$ cat config.mk
export PLATFORM = ihp-sg13g2
export DESIGN_NAME = edram_sched
export DESIGN_NICKNAME = d
export VERILOG_FILES = /design/src/rtl/edram_sched.sv
export SDC_FILE = /design/constraint.sdc
export NUM_CORES = 1
export LEC_CHECK = 0
export BUFFER_PORTS_ARGS = -buffer_cell sg13g2_buf_4
export CAP_MARGIN = 10
export CORE_AREA = 20 20 437 440
export DETAILED_ROUTE_END_ITERATION = 8
export DIE_AREA = 0 0 457 460
export PLACE_DENSITY = 0.49
export SLEW_MARGIN = 20
export SYNTH_ARGS = -nofsm -noshare
export SYNTH_HDL_FRONTEND = slang
export SYNTH_SLANG_ARGS = --single-unit
$ cat constraint.sdc
create_clock -name clk_i -period 3.9 [get_ports clk_i]
set_input_delay 0.39 -clock clk_i [delete_from_list [all_inputs] [get_ports clk_i]]
set_output_delay 0.39 -clock clk_i [all_outputs]
set_load 0.05 [all_outputs]
$ cat src/rtl/edram_sched.sv
// edram_sched: slot scheduler and refresh controller for the 32-row x 325-bit
// eDRAM macro. One read requester, one write requester and an internal refresh
// engine share the macro's single port, one operation per 4-clk slot.
//
// Ports:
//   clk_i, rst_i                  clock, synchronous active-high reset
//   rd_req_i/rd_addr_i            read request (held until rd_gnt_o)
//   rd_gnt_o                      read grant, pulse in issue cycle T
//   rd_valid_o/rd_data_o          read return at T+4
//   wr_req_i/wr_addr_i/wr_data_i  write request (held until wr_gnt_o)
//   wr_gnt_o                      write grant, pulse at T
//   ref_overflow_o                sticky: refresh tick lost at saturation
//   port_*                        macro-side strobes, addresses and data
module edram_sched #(
  parameter int unsigned REF_INTERVAL = 256,
  parameter int unsigned REF_PEND_MAX = 4,
  parameter int unsigned REF_URGENT   = 3
) (
  input  logic         clk_i,
  input  logic         rst_i,
  input  logic         rd_req_i,
  input  logic [4:0]   rd_addr_i,
  output logic         rd_gnt_o,
  output logic         rd_valid_o,
  output logic [324:0] rd_data_o,
  input  logic         wr_req_i,
  input  logic [4:0]   wr_addr_i,
  input  logic [324:0] wr_data_i,
  output logic         wr_gnt_o,
  output logic         ref_overflow_o,
  output logic         port_en_o,
  output logic         port_ref_plus2_o,
  output logic [4:0]   port_read_addr_o,
  input  logic [324:0] port_read_data_i,
  output logic [4:0]   port_write_addr_o,
  output logic [324:0] port_write_data_o,
  output logic         port_wen_plus3_o,
  output logic         port_data_plus3_o
);

  localparam int unsigned TW = (REF_INTERVAL > 1) ? $clog2(REF_INTERVAL) : 1;

  // Operation owning the current slot; held for all four phases so the
  // issue strobes (phase 0) and the writeback strobes (phase 3) share it.
  typedef enum logic [1:0] {OP_IDLE, OP_READ, OP_WRITE, OP_REF} op_e;

  op_e           op_q, op_d;
  logic [1:0]    phase_q, phase_d;
  logic [4:0]    row_q, row_d;
  logic [324:0]  wdata_q, wdata_d;
  logic          rdv_q, rdv_d;
  logic [TW-1:0] timer_q, timer_d;
  logic [7:0]    pend_q, pend_d;
  logic [4:0]    ref_row_q, ref_row_d;
  logic          ovf_q, ovf_d;

  logic arb, tick, dec, issue, wb;

  always_ff @(posedge clk_i) begin
    if (rst_i) begin
      op_q      <= OP_IDLE;
      phase_q   <= '0;
      row_q     <= '0;
      wdata_q   <= '0;
      rdv_q     <= 1'b0;
      timer_q   <= '0;
      pend_q    <= '0;
      ref_row_q <= '0;
      ovf_q     <= 1'b0;
    end else begin
      op_q      <= op_d;
      phase_q   <= phase_d;
      row_q     <= row_d;
      wdata_q   <= wdata_d;
      rdv_q     <= rdv_d;
      timer_q   <= timer_d;
      pend_q    <= pend_d;
      ref_row_q <= ref_row_d;
      ovf_q     <= ovf_d;
    end
  end

  always_comb begin
    op_d      = op_q;
    phase_d   = phase_q + 2'd1;
    row_d     = row_q;
    wdata_d   = wdata_q;
    rdv_d     = 1'b0;
    ref_row_d = ref_row_q;
    pend_d    = pend_q;
    ovf_d     = ovf_q;
    dec       = 1'b0;

    // Arbitration on the edge ending phase 3; winner owns the next slot.
    arb  = (phase_q == 2'd3);
    tick = (timer_q == TW'(REF_INTERVAL - 1));
    timer_d = tick ? '0 : timer_q + 1'b1;

    if (arb) begin
      // Read data returns in phase 0 of the slot after the read.
      rdv_d = (op_q == OP_READ);
      if (pend_q >= 8'(REF_URGENT)) begin
        op_d = OP_REF;
      end else if (wr_req_i) begin
        op_d = OP_WRITE;
      end else if (rd_req_i) begin
        op_d = OP_READ;
      end else if (pend_q != 8'd0) begin
        op_d = OP_REF;
      end else begin
        op_d = OP_IDLE;
      end

      unique case (op_d)
        OP_REF: begin
          row_d     = ref_row_q;
          ref_row_d = ref_row_q + 5'd1;
          dec       = 1'b1;
        end
        OP_WRITE: begin
          row_d   = wr_addr_i;
          wdata_d = wr_data_i;
        end
        OP_READ: row_d = rd_addr_i;
        default: row_d = row_q;
      endcase
    end

    // A tick and a refresh issue on the same edge cancel out.
    if (tick && !dec) begin
      if (pend_q == 8'(REF_PEND_MAX)) begin
        ovf_d = 1'b1;
      end else begin
        pend_d = pend_q + 8'd1;
      end
    end else if (dec && !tick) begin
      pend_d = pend_q - 8'd1;
    end

    issue = (phase_q == 2'd0);
    wb    = (phase_q == 2'd3);

    rd_gnt_o          = issue && (op_q == OP_READ);
    wr_gnt_o          = issue && (op_q == OP_WRITE);
    port_en_o         = issue && ((op_q == OP_READ) || (op_q == OP_WRITE));
    port_ref_plus2_o  = issue && (op_q == OP_REF);
    port_read_addr_o  = (issue && (op_q != OP_IDLE)) ? row_q : '0;
    port_wen_plus3_o  = wb && (op_q != OP_IDLE);
    port_data_plus3_o = wb && (op_q == OP_WRITE);
    port_write_addr_o = port_wen_plus3_o ? row_q : '0;
    port_write_data_o = port_data_plus3_o ? wdata_q : '0;
    rd_valid_o        = rdv_q;
    rd_data_o         = rdv_q ? port_read_data_i : '0;
    ref_overflow_o    = ovf_q;
  end

endmodule

==> flow_summary.toml, run 1 <==
[status]
status = "finished, final reports clean"

[drt]
drc = 0
ant_nets = 0
drt-initial-drc-count = 1419
totalWireLength_um = 196000
dr_total_vias = 22500
viasPerCell = 5.36
firstDrtPassIters = 5
wl_per_cell_um = 46.6

[sta]
setup_viol = 0
period_needed_ns = 2.48
fmax_mhz = 403
fin_crit_sh_pct = 63.6
rsz0062_at_grt = "no"
drv_slew = 0
hold_viol = 0
fin_setup_tns_ns = 0
tightest_slew_ns = 0.613
skew_ns = 0.00858
layout_setup_ws_ns = 1.42
relSlewSlack_pct = 75.6
drv_fanout = 0

[placed_design]
dp_cells = 4137
dp_worst_setup_slack_ns = 1.39
portBuffers = 1331
place.gp.congestion = 0.814
place_area_um2 = 59100
hpwl_um = 177000

[synth]
synth_area_leaders = "dfrbpq_1, and2_1, a21oi_2"
synth_top_area_share_pct = 45.5
syn_inst = 2386
synth_flop_cell = "dfrbpq_1"
ys_ff_latch = 357
yosys.area.top_type = "dfrbpq_1"
syn_avg_cell_area_um2 = 16.1
ys_types = 35
synth_warnings = 1
ys_seq_area_share_pct = 45.5
netlist_area_um2 = 38400

[clock_network]
htreeDepth = 3
cts_max_path_buffers = 3
ctsRootBufferMaster = "buf_16"
cts-buffers-inserted = 54
cts_resized = 0
postCtsSetupRepairBufs = 0
postCtsHoldBufs = 0
clk_latency_ns = 0.29
cts_tree = "done"
clock_sinks = 357
path_clk_slew_ns = 0.03

[setup_path]
required_ns = 3.51
crit_type = "reg -> out"
cp_max_fo = 8
cp-end-kind = "output pin"
cp-start-kind = "flip-flop"
critical_path_arrival_ns = 2.09

[floorplan]
rows = 110
start_util_pct = 22.2
die_h_um = 460
tap_cells = 0
io_pins = 1332
die_w_um = 457
coreArea_um2 = 173000
die_area_um2 = 210000

[cells_and_area]
fillerInstances = 11300
multi_input_area_um2 = 17500
drive_gt1_share_pct = 44.4
fin_area_um2 = 61700
layout.cells.non_filler = 4195
seqCellArea_um2 = 17500
area_growth_pct = 60.6
nets = 4857
antenna_cells = 0

[global_routing]
grt-busiest-layer = "Metal2"
metal2_usage_pct = 30.2
grt_usage_pct = 11.5
use_metal3_pct = 14.7
antenna_found_initial = 0
grt_max_degree = 9
grt_pass1_vias = 22800
grt_overflow = 0
use_metal4_pct = 3.05
grt_pass1_wl_um = 248000

[power_and_ir_drop]
p_leak_nw = 7470
power_density_nw_per_um2 = 148
total_power_mw = 9.12
peakVddDrop_mv = 8.72

[hold_path]
hp-class = "in -> reg"

[flow_run]
cap_violations = 0
layout by cell type (no fill, tap or decap), drive strengths merged, types with 2 or more instances in the layout:
cell type,n
nand2,661
nor2b,13
a22oi,5
buf,1672
and2,657
and4,3
or4,2
nand2b,6
a21oi,339
nor2,25
nand4,5
nand3,8
dfrbpq,357
tiehi,357
a221oi,7
mux2,19
nand3b,4
o21ai,7
xor2,5
inv,11
nor3,20
or2,4
xnor2,4
flip-flops by register name, summed over array words and instances, names as in the netlist:
name and count:
ref_row_q 5, ref_overflow_o 1, timer_q 8, wdata_q 325, op_q 2, pend_q 8
row_q 5, rd_valid_o 1, phase_q 2
metrics by stage:
stage	hold slack [ns]	utilization [%]
floorplan	0.277	-
global placement	0.287	34.1
detailed placement	0.289	34.1
CTS	0.154	35.6
global route	0.143	35.6
finish	0.257	35.6
cell type report:
class	instances	share of cell area, %
tie	357	4.20
timing repair buffer	1614	34.8
inverter	11	0.0970
clock buffer	58	4.23
multi-input combinational	1798	28.4
sequential	357	28.3
final timing paths:
kind,startpoint,end,slack [ns],cells past startpoint
worst max-delay path,phase_q[0]$_SDFF_PP0_,port_write_data_o[150],1.42,8
worst min register to register,wdata_q[310]$_SDFFE_PP0P_,wdata_q[310]$_SDFFE_PP0P_,0.29,2
worst min-delay path,wr_data_i[14],wdata_q[14]$_SDFFE_PP0P_,0.26,3
worst max register to register,pend_q[3]$_SDFFE_PP0P_,wdata_q[303]$_SDFFE_PP0P_,1.45,9
layer usage:
| metal | wire length [µm] | share of wire, % |
|---|---|---|
| Metal5 | 339 | 0.17 |
| Metal4 | 16000 | 8.2 |
| Metal3 | 70500 | 36 |
| Metal2 | 109000 | 56 |
Yosys cell counts, types with 13 or more instances:
| cell | number |
|---|---|
| nor2_1 | 24 |
| mux2_1 | 19 |
| nand2_1 | 460 |
| and2_1 | 656 |
| nor3_1 | 20 |
| a21oi_2 | 251 |
| buf_4 | 13 |
| buf_16 | 30 |
| buf_2 | 39 |
| buf_1 | 109 |
| a21oi_1 | 88 |
| nand2_2 | 201 |
| buf_8 | 28 |
| dfrbpq_1 | 357 |
| nor2b_1 | 13 |
cells by family after synthesis:
kind of cell,synth area share [%]
other,0.0189
buffers and inverters,8.89
flip-flops,45.5
AND/OR/NAND/NOR,32.2
XOR/XNOR,0.340
AO/OA/AOI/OAI,12.2
multiplexers,0.897
report_power, final:
| group | switching (mW) | internal [mW] |
|---|---|---|
| sequential | 0.0276 | 5.05 |
| combinational | 0.313 | 0.385 |
| clock | 1.18 | 2.14 |
| total | 1.52 | 7.58 |
worst max-delay path, stage by stage, from the launching register on:
cell	delay, ns
dfrbpq_1	0.21
nand2_1	0.14
nor2_1	0.50
buf_4	0.28
buf_2	0.13
buf_1	0.14
buf_1	0.15
and2_1	0.12
buf_4	0.13
Note: power is estimated with default switching activity, not from simulation.
==> run 2, diff against run 1 <==
CORE_AREA = 20 20 429 432   (was 20 20 437 440)
DIE_AREA = 0 0 449 452   (was 0 0 457 460)
PLACE_DENSITY = 0.51   (was 0.49)
clock period = 2.4 ns   (was 3.9 ns; I/O delays follow)
==> run 2 against run 1 <==
  * Via count increased by 0.38%
  * Sequential power increased by 63%
  * Core utilization grew 1.6 points
  * Flip-flop and latch count unchanged
  * Clock skew grew 0.0028 ns
  * Final cell count up 1.1%
  * Total power is 62% higher
  * Global-route usage is 0.55 points higher
  * Combinational power increased by 66%
  * Largest cell class unchanged
==> flow_summary.toml, run 2 (synthesis gave the netlist of run 1 again) <==
[setup_path]
cp-start-kind = "flip-flop"
cp-end-kind = "output pin"
r2r_start = "pend_q[3]$_SDFFE_PP0P_"
cp_max_fo = 8
r2r_cells = 9
required_ns = 2.16
r2r-end = "wdata_q[248]$_SDFFE_PP0P_"
crit_type = "reg -> out"
reg2reg_setup_slack_ns = 0.55
critical_path_arrival_ns = 1.75

[clock_network]
cts-buffers-inserted = 54
cts_max_path_buffers = 3
htreeDepth = 3
clk_latency_ns = 0.29
ctsRootBufferMaster = "buf_16"
cts_resized = 0
path_clk_slew_ns = 0.03
postCtsSetupRepairBufs = 0
cts_tree = "done"
clock_sinks = 357
postCtsHoldBufs = 0

[global_routing]
grt_pass1_vias = 22500
grt_usage_pct = 12.1
antenna_found_initial = 1
grt_max_degree = 9
grt_pass1_wl_um = 251000
grt_overflow = 0

[floorplan]
tap_cells = 0
coreArea_um2 = 167000
rows = 108
io_pins = 1332
die_w_um = 449
die_area_um2 = 203000
start_util_pct = 23.0
die_h_um = 452

[sta]
setup_viol = 0
drv_slew = 0
layout_setup_ws_ns = 0.413
fin_setup_tns_ns = 0
fin_crit_sh_pct = 82.8
fmax_mhz = 503
tightest_slew_ns = 0.382
drv_fanout = 0
relSlewSlack_pct = 84.7
hold_viol = 0
rsz0062_at_grt = "no"
period_needed_ns = 1.99
skew_ns = 0.0114
fin_hold_ws_ns = 0.110

[cells_and_area]
multi_input_area_um2 = 17500
antenna_cells = 0
top_register = "wdata_q"
final_cell_mix = "buf_4, and2_1, nand2_1, dfrbpq_1, tiehi"
final_common_cell = "buf_4"
largest_register_ffs = 325
area_growth_pct = 61.7
nets = 4902
top_regs = "wdata_q (325), pend_q (8), timer_q (8)"
drive_gt1_share_pct = 44.2
fillerInstances = 10900
seqCellArea_um2 = 17500

[drt]
drt-initial-drc-count = 1570
firstDrtPassIters = 4
wl_per_cell_um = 46.4
wl_metal4_um = 16500
wl_metal3_um = 71900
totalWireLength_um = 197000
wl_metal2_um = 108000
maxUsedRoutingLayer = "Metal5"
viasPerCell = 5.32
dr_total_vias = 22600
drc = 0
ant_nets = 0

[hold_path]
worstHoldEndpoint = "wdata_q[135]$_SDFFE_PP0P_"
hp-class = "in -> reg"
min_from = "wr_data_i[135]"
hold_depth = 3

[placed_design]
portBuffers = 1331
hpwl_um = 178000
dp_worst_setup_slack_ns = 0.548
place.gp.congestion = 0.816

[status]
status = "finished, final reports clean"

[power_and_ir_drop]
total_power_mw = 14.8
power_density_nw_per_um2 = 238
p_leak_nw = 7020
peakVddDrop_mv = 14.8

[flow_run]
cap_violations = 0
## run 2: changes by cell type in the layout (fill, tap and decap cells not counted)
cell	before	now
buf_1	265	298
buf_2	14	21
buf_8	3	8
buf_4	1333	1332
inv_1	11	12
inv_2	0	1
## run 2: power breakdown
part / total (mW) / switching [mW] / internal, mW
Combinational: 1.16 / 0.518 / 0.638
Clock: 5.39 / 1.92 / 3.46
Sequential: 8.26 / 0.0416 / 8.21
## run 2: worst max path at each step
stage,from,to,slack [ns],cells after the start
floorplan,pend_q[3]$_SDFFE_PP0P_,wdata_q[100]$_SDFFE_PP0P_,0.94,11
global placement,pend_q[3]$_SDFFE_PP0P_,wdata_q[129]$_SDFFE_PP0P_,0.56,9
detailed placement,pend_q[3]$_SDFFE_PP0P_,wdata_q[248]$_SDFFE_PP0P_,0.55,9
CTS,phase_q[0]$_SDFF_PP0_,port_write_data_o[148],0.28,9
global route,phase_q[0]$_SDFF_PP0_,port_write_data_o[19],0.12,9
finish,phase_q[0]$_SDFF_PP0_,port_write_data_o[148],0.41,9
## run 2: worst max-delay path: stages, from the launching register on
cell and delay, ns:
dfrbpq_1 0.22, nand2_1 0.15, nor2_1 0.13, buf_8 0.12, buf_8 0.10, buf_1 0.14
buf_2 0.16, buf_1 0.17, and2_1 0.14, buf_4 0.13
## run 2: final cells by class
| class | count | area share, % |
|---|---|---|
| sequential | 357 | 28.2 |
| tie | 357 | 4.17 |
| clock buffer | 57 | 4.16 |
| multi-input combinational | 1798 | 28.2 |
| inverter | 11 | 0.0964 |
| clock inverter | 2 | 0.0204 |
| timing repair buffer | 1659 | 35.2 |
## run 2: metrics by stage
step / util [%] / cells / cell area, µm²
4_1_cts: 37.3 / 4241 / 62100
3_3_place_gp: 35.7 / 4182 / 59500
5_1_grt: 37.3 / 4241 / 62100
3_5_place_dp: 35.7 / 4182 / 59500
6_report: 37.3 / 4241 / 62100
2_1_floorplan: - / 2742 / 41000
## run 2: per-layer routing
| layer | GRT usage, % | up-vias |
|---|---|---|
| Metal4 | 3.16 | 38 |
| Metal1 | - | 11200 |
| Metal3 | 15.6 | 675 |
| Metal2 | 31.4 | 10700 |
| Metal5 | 0 | - |
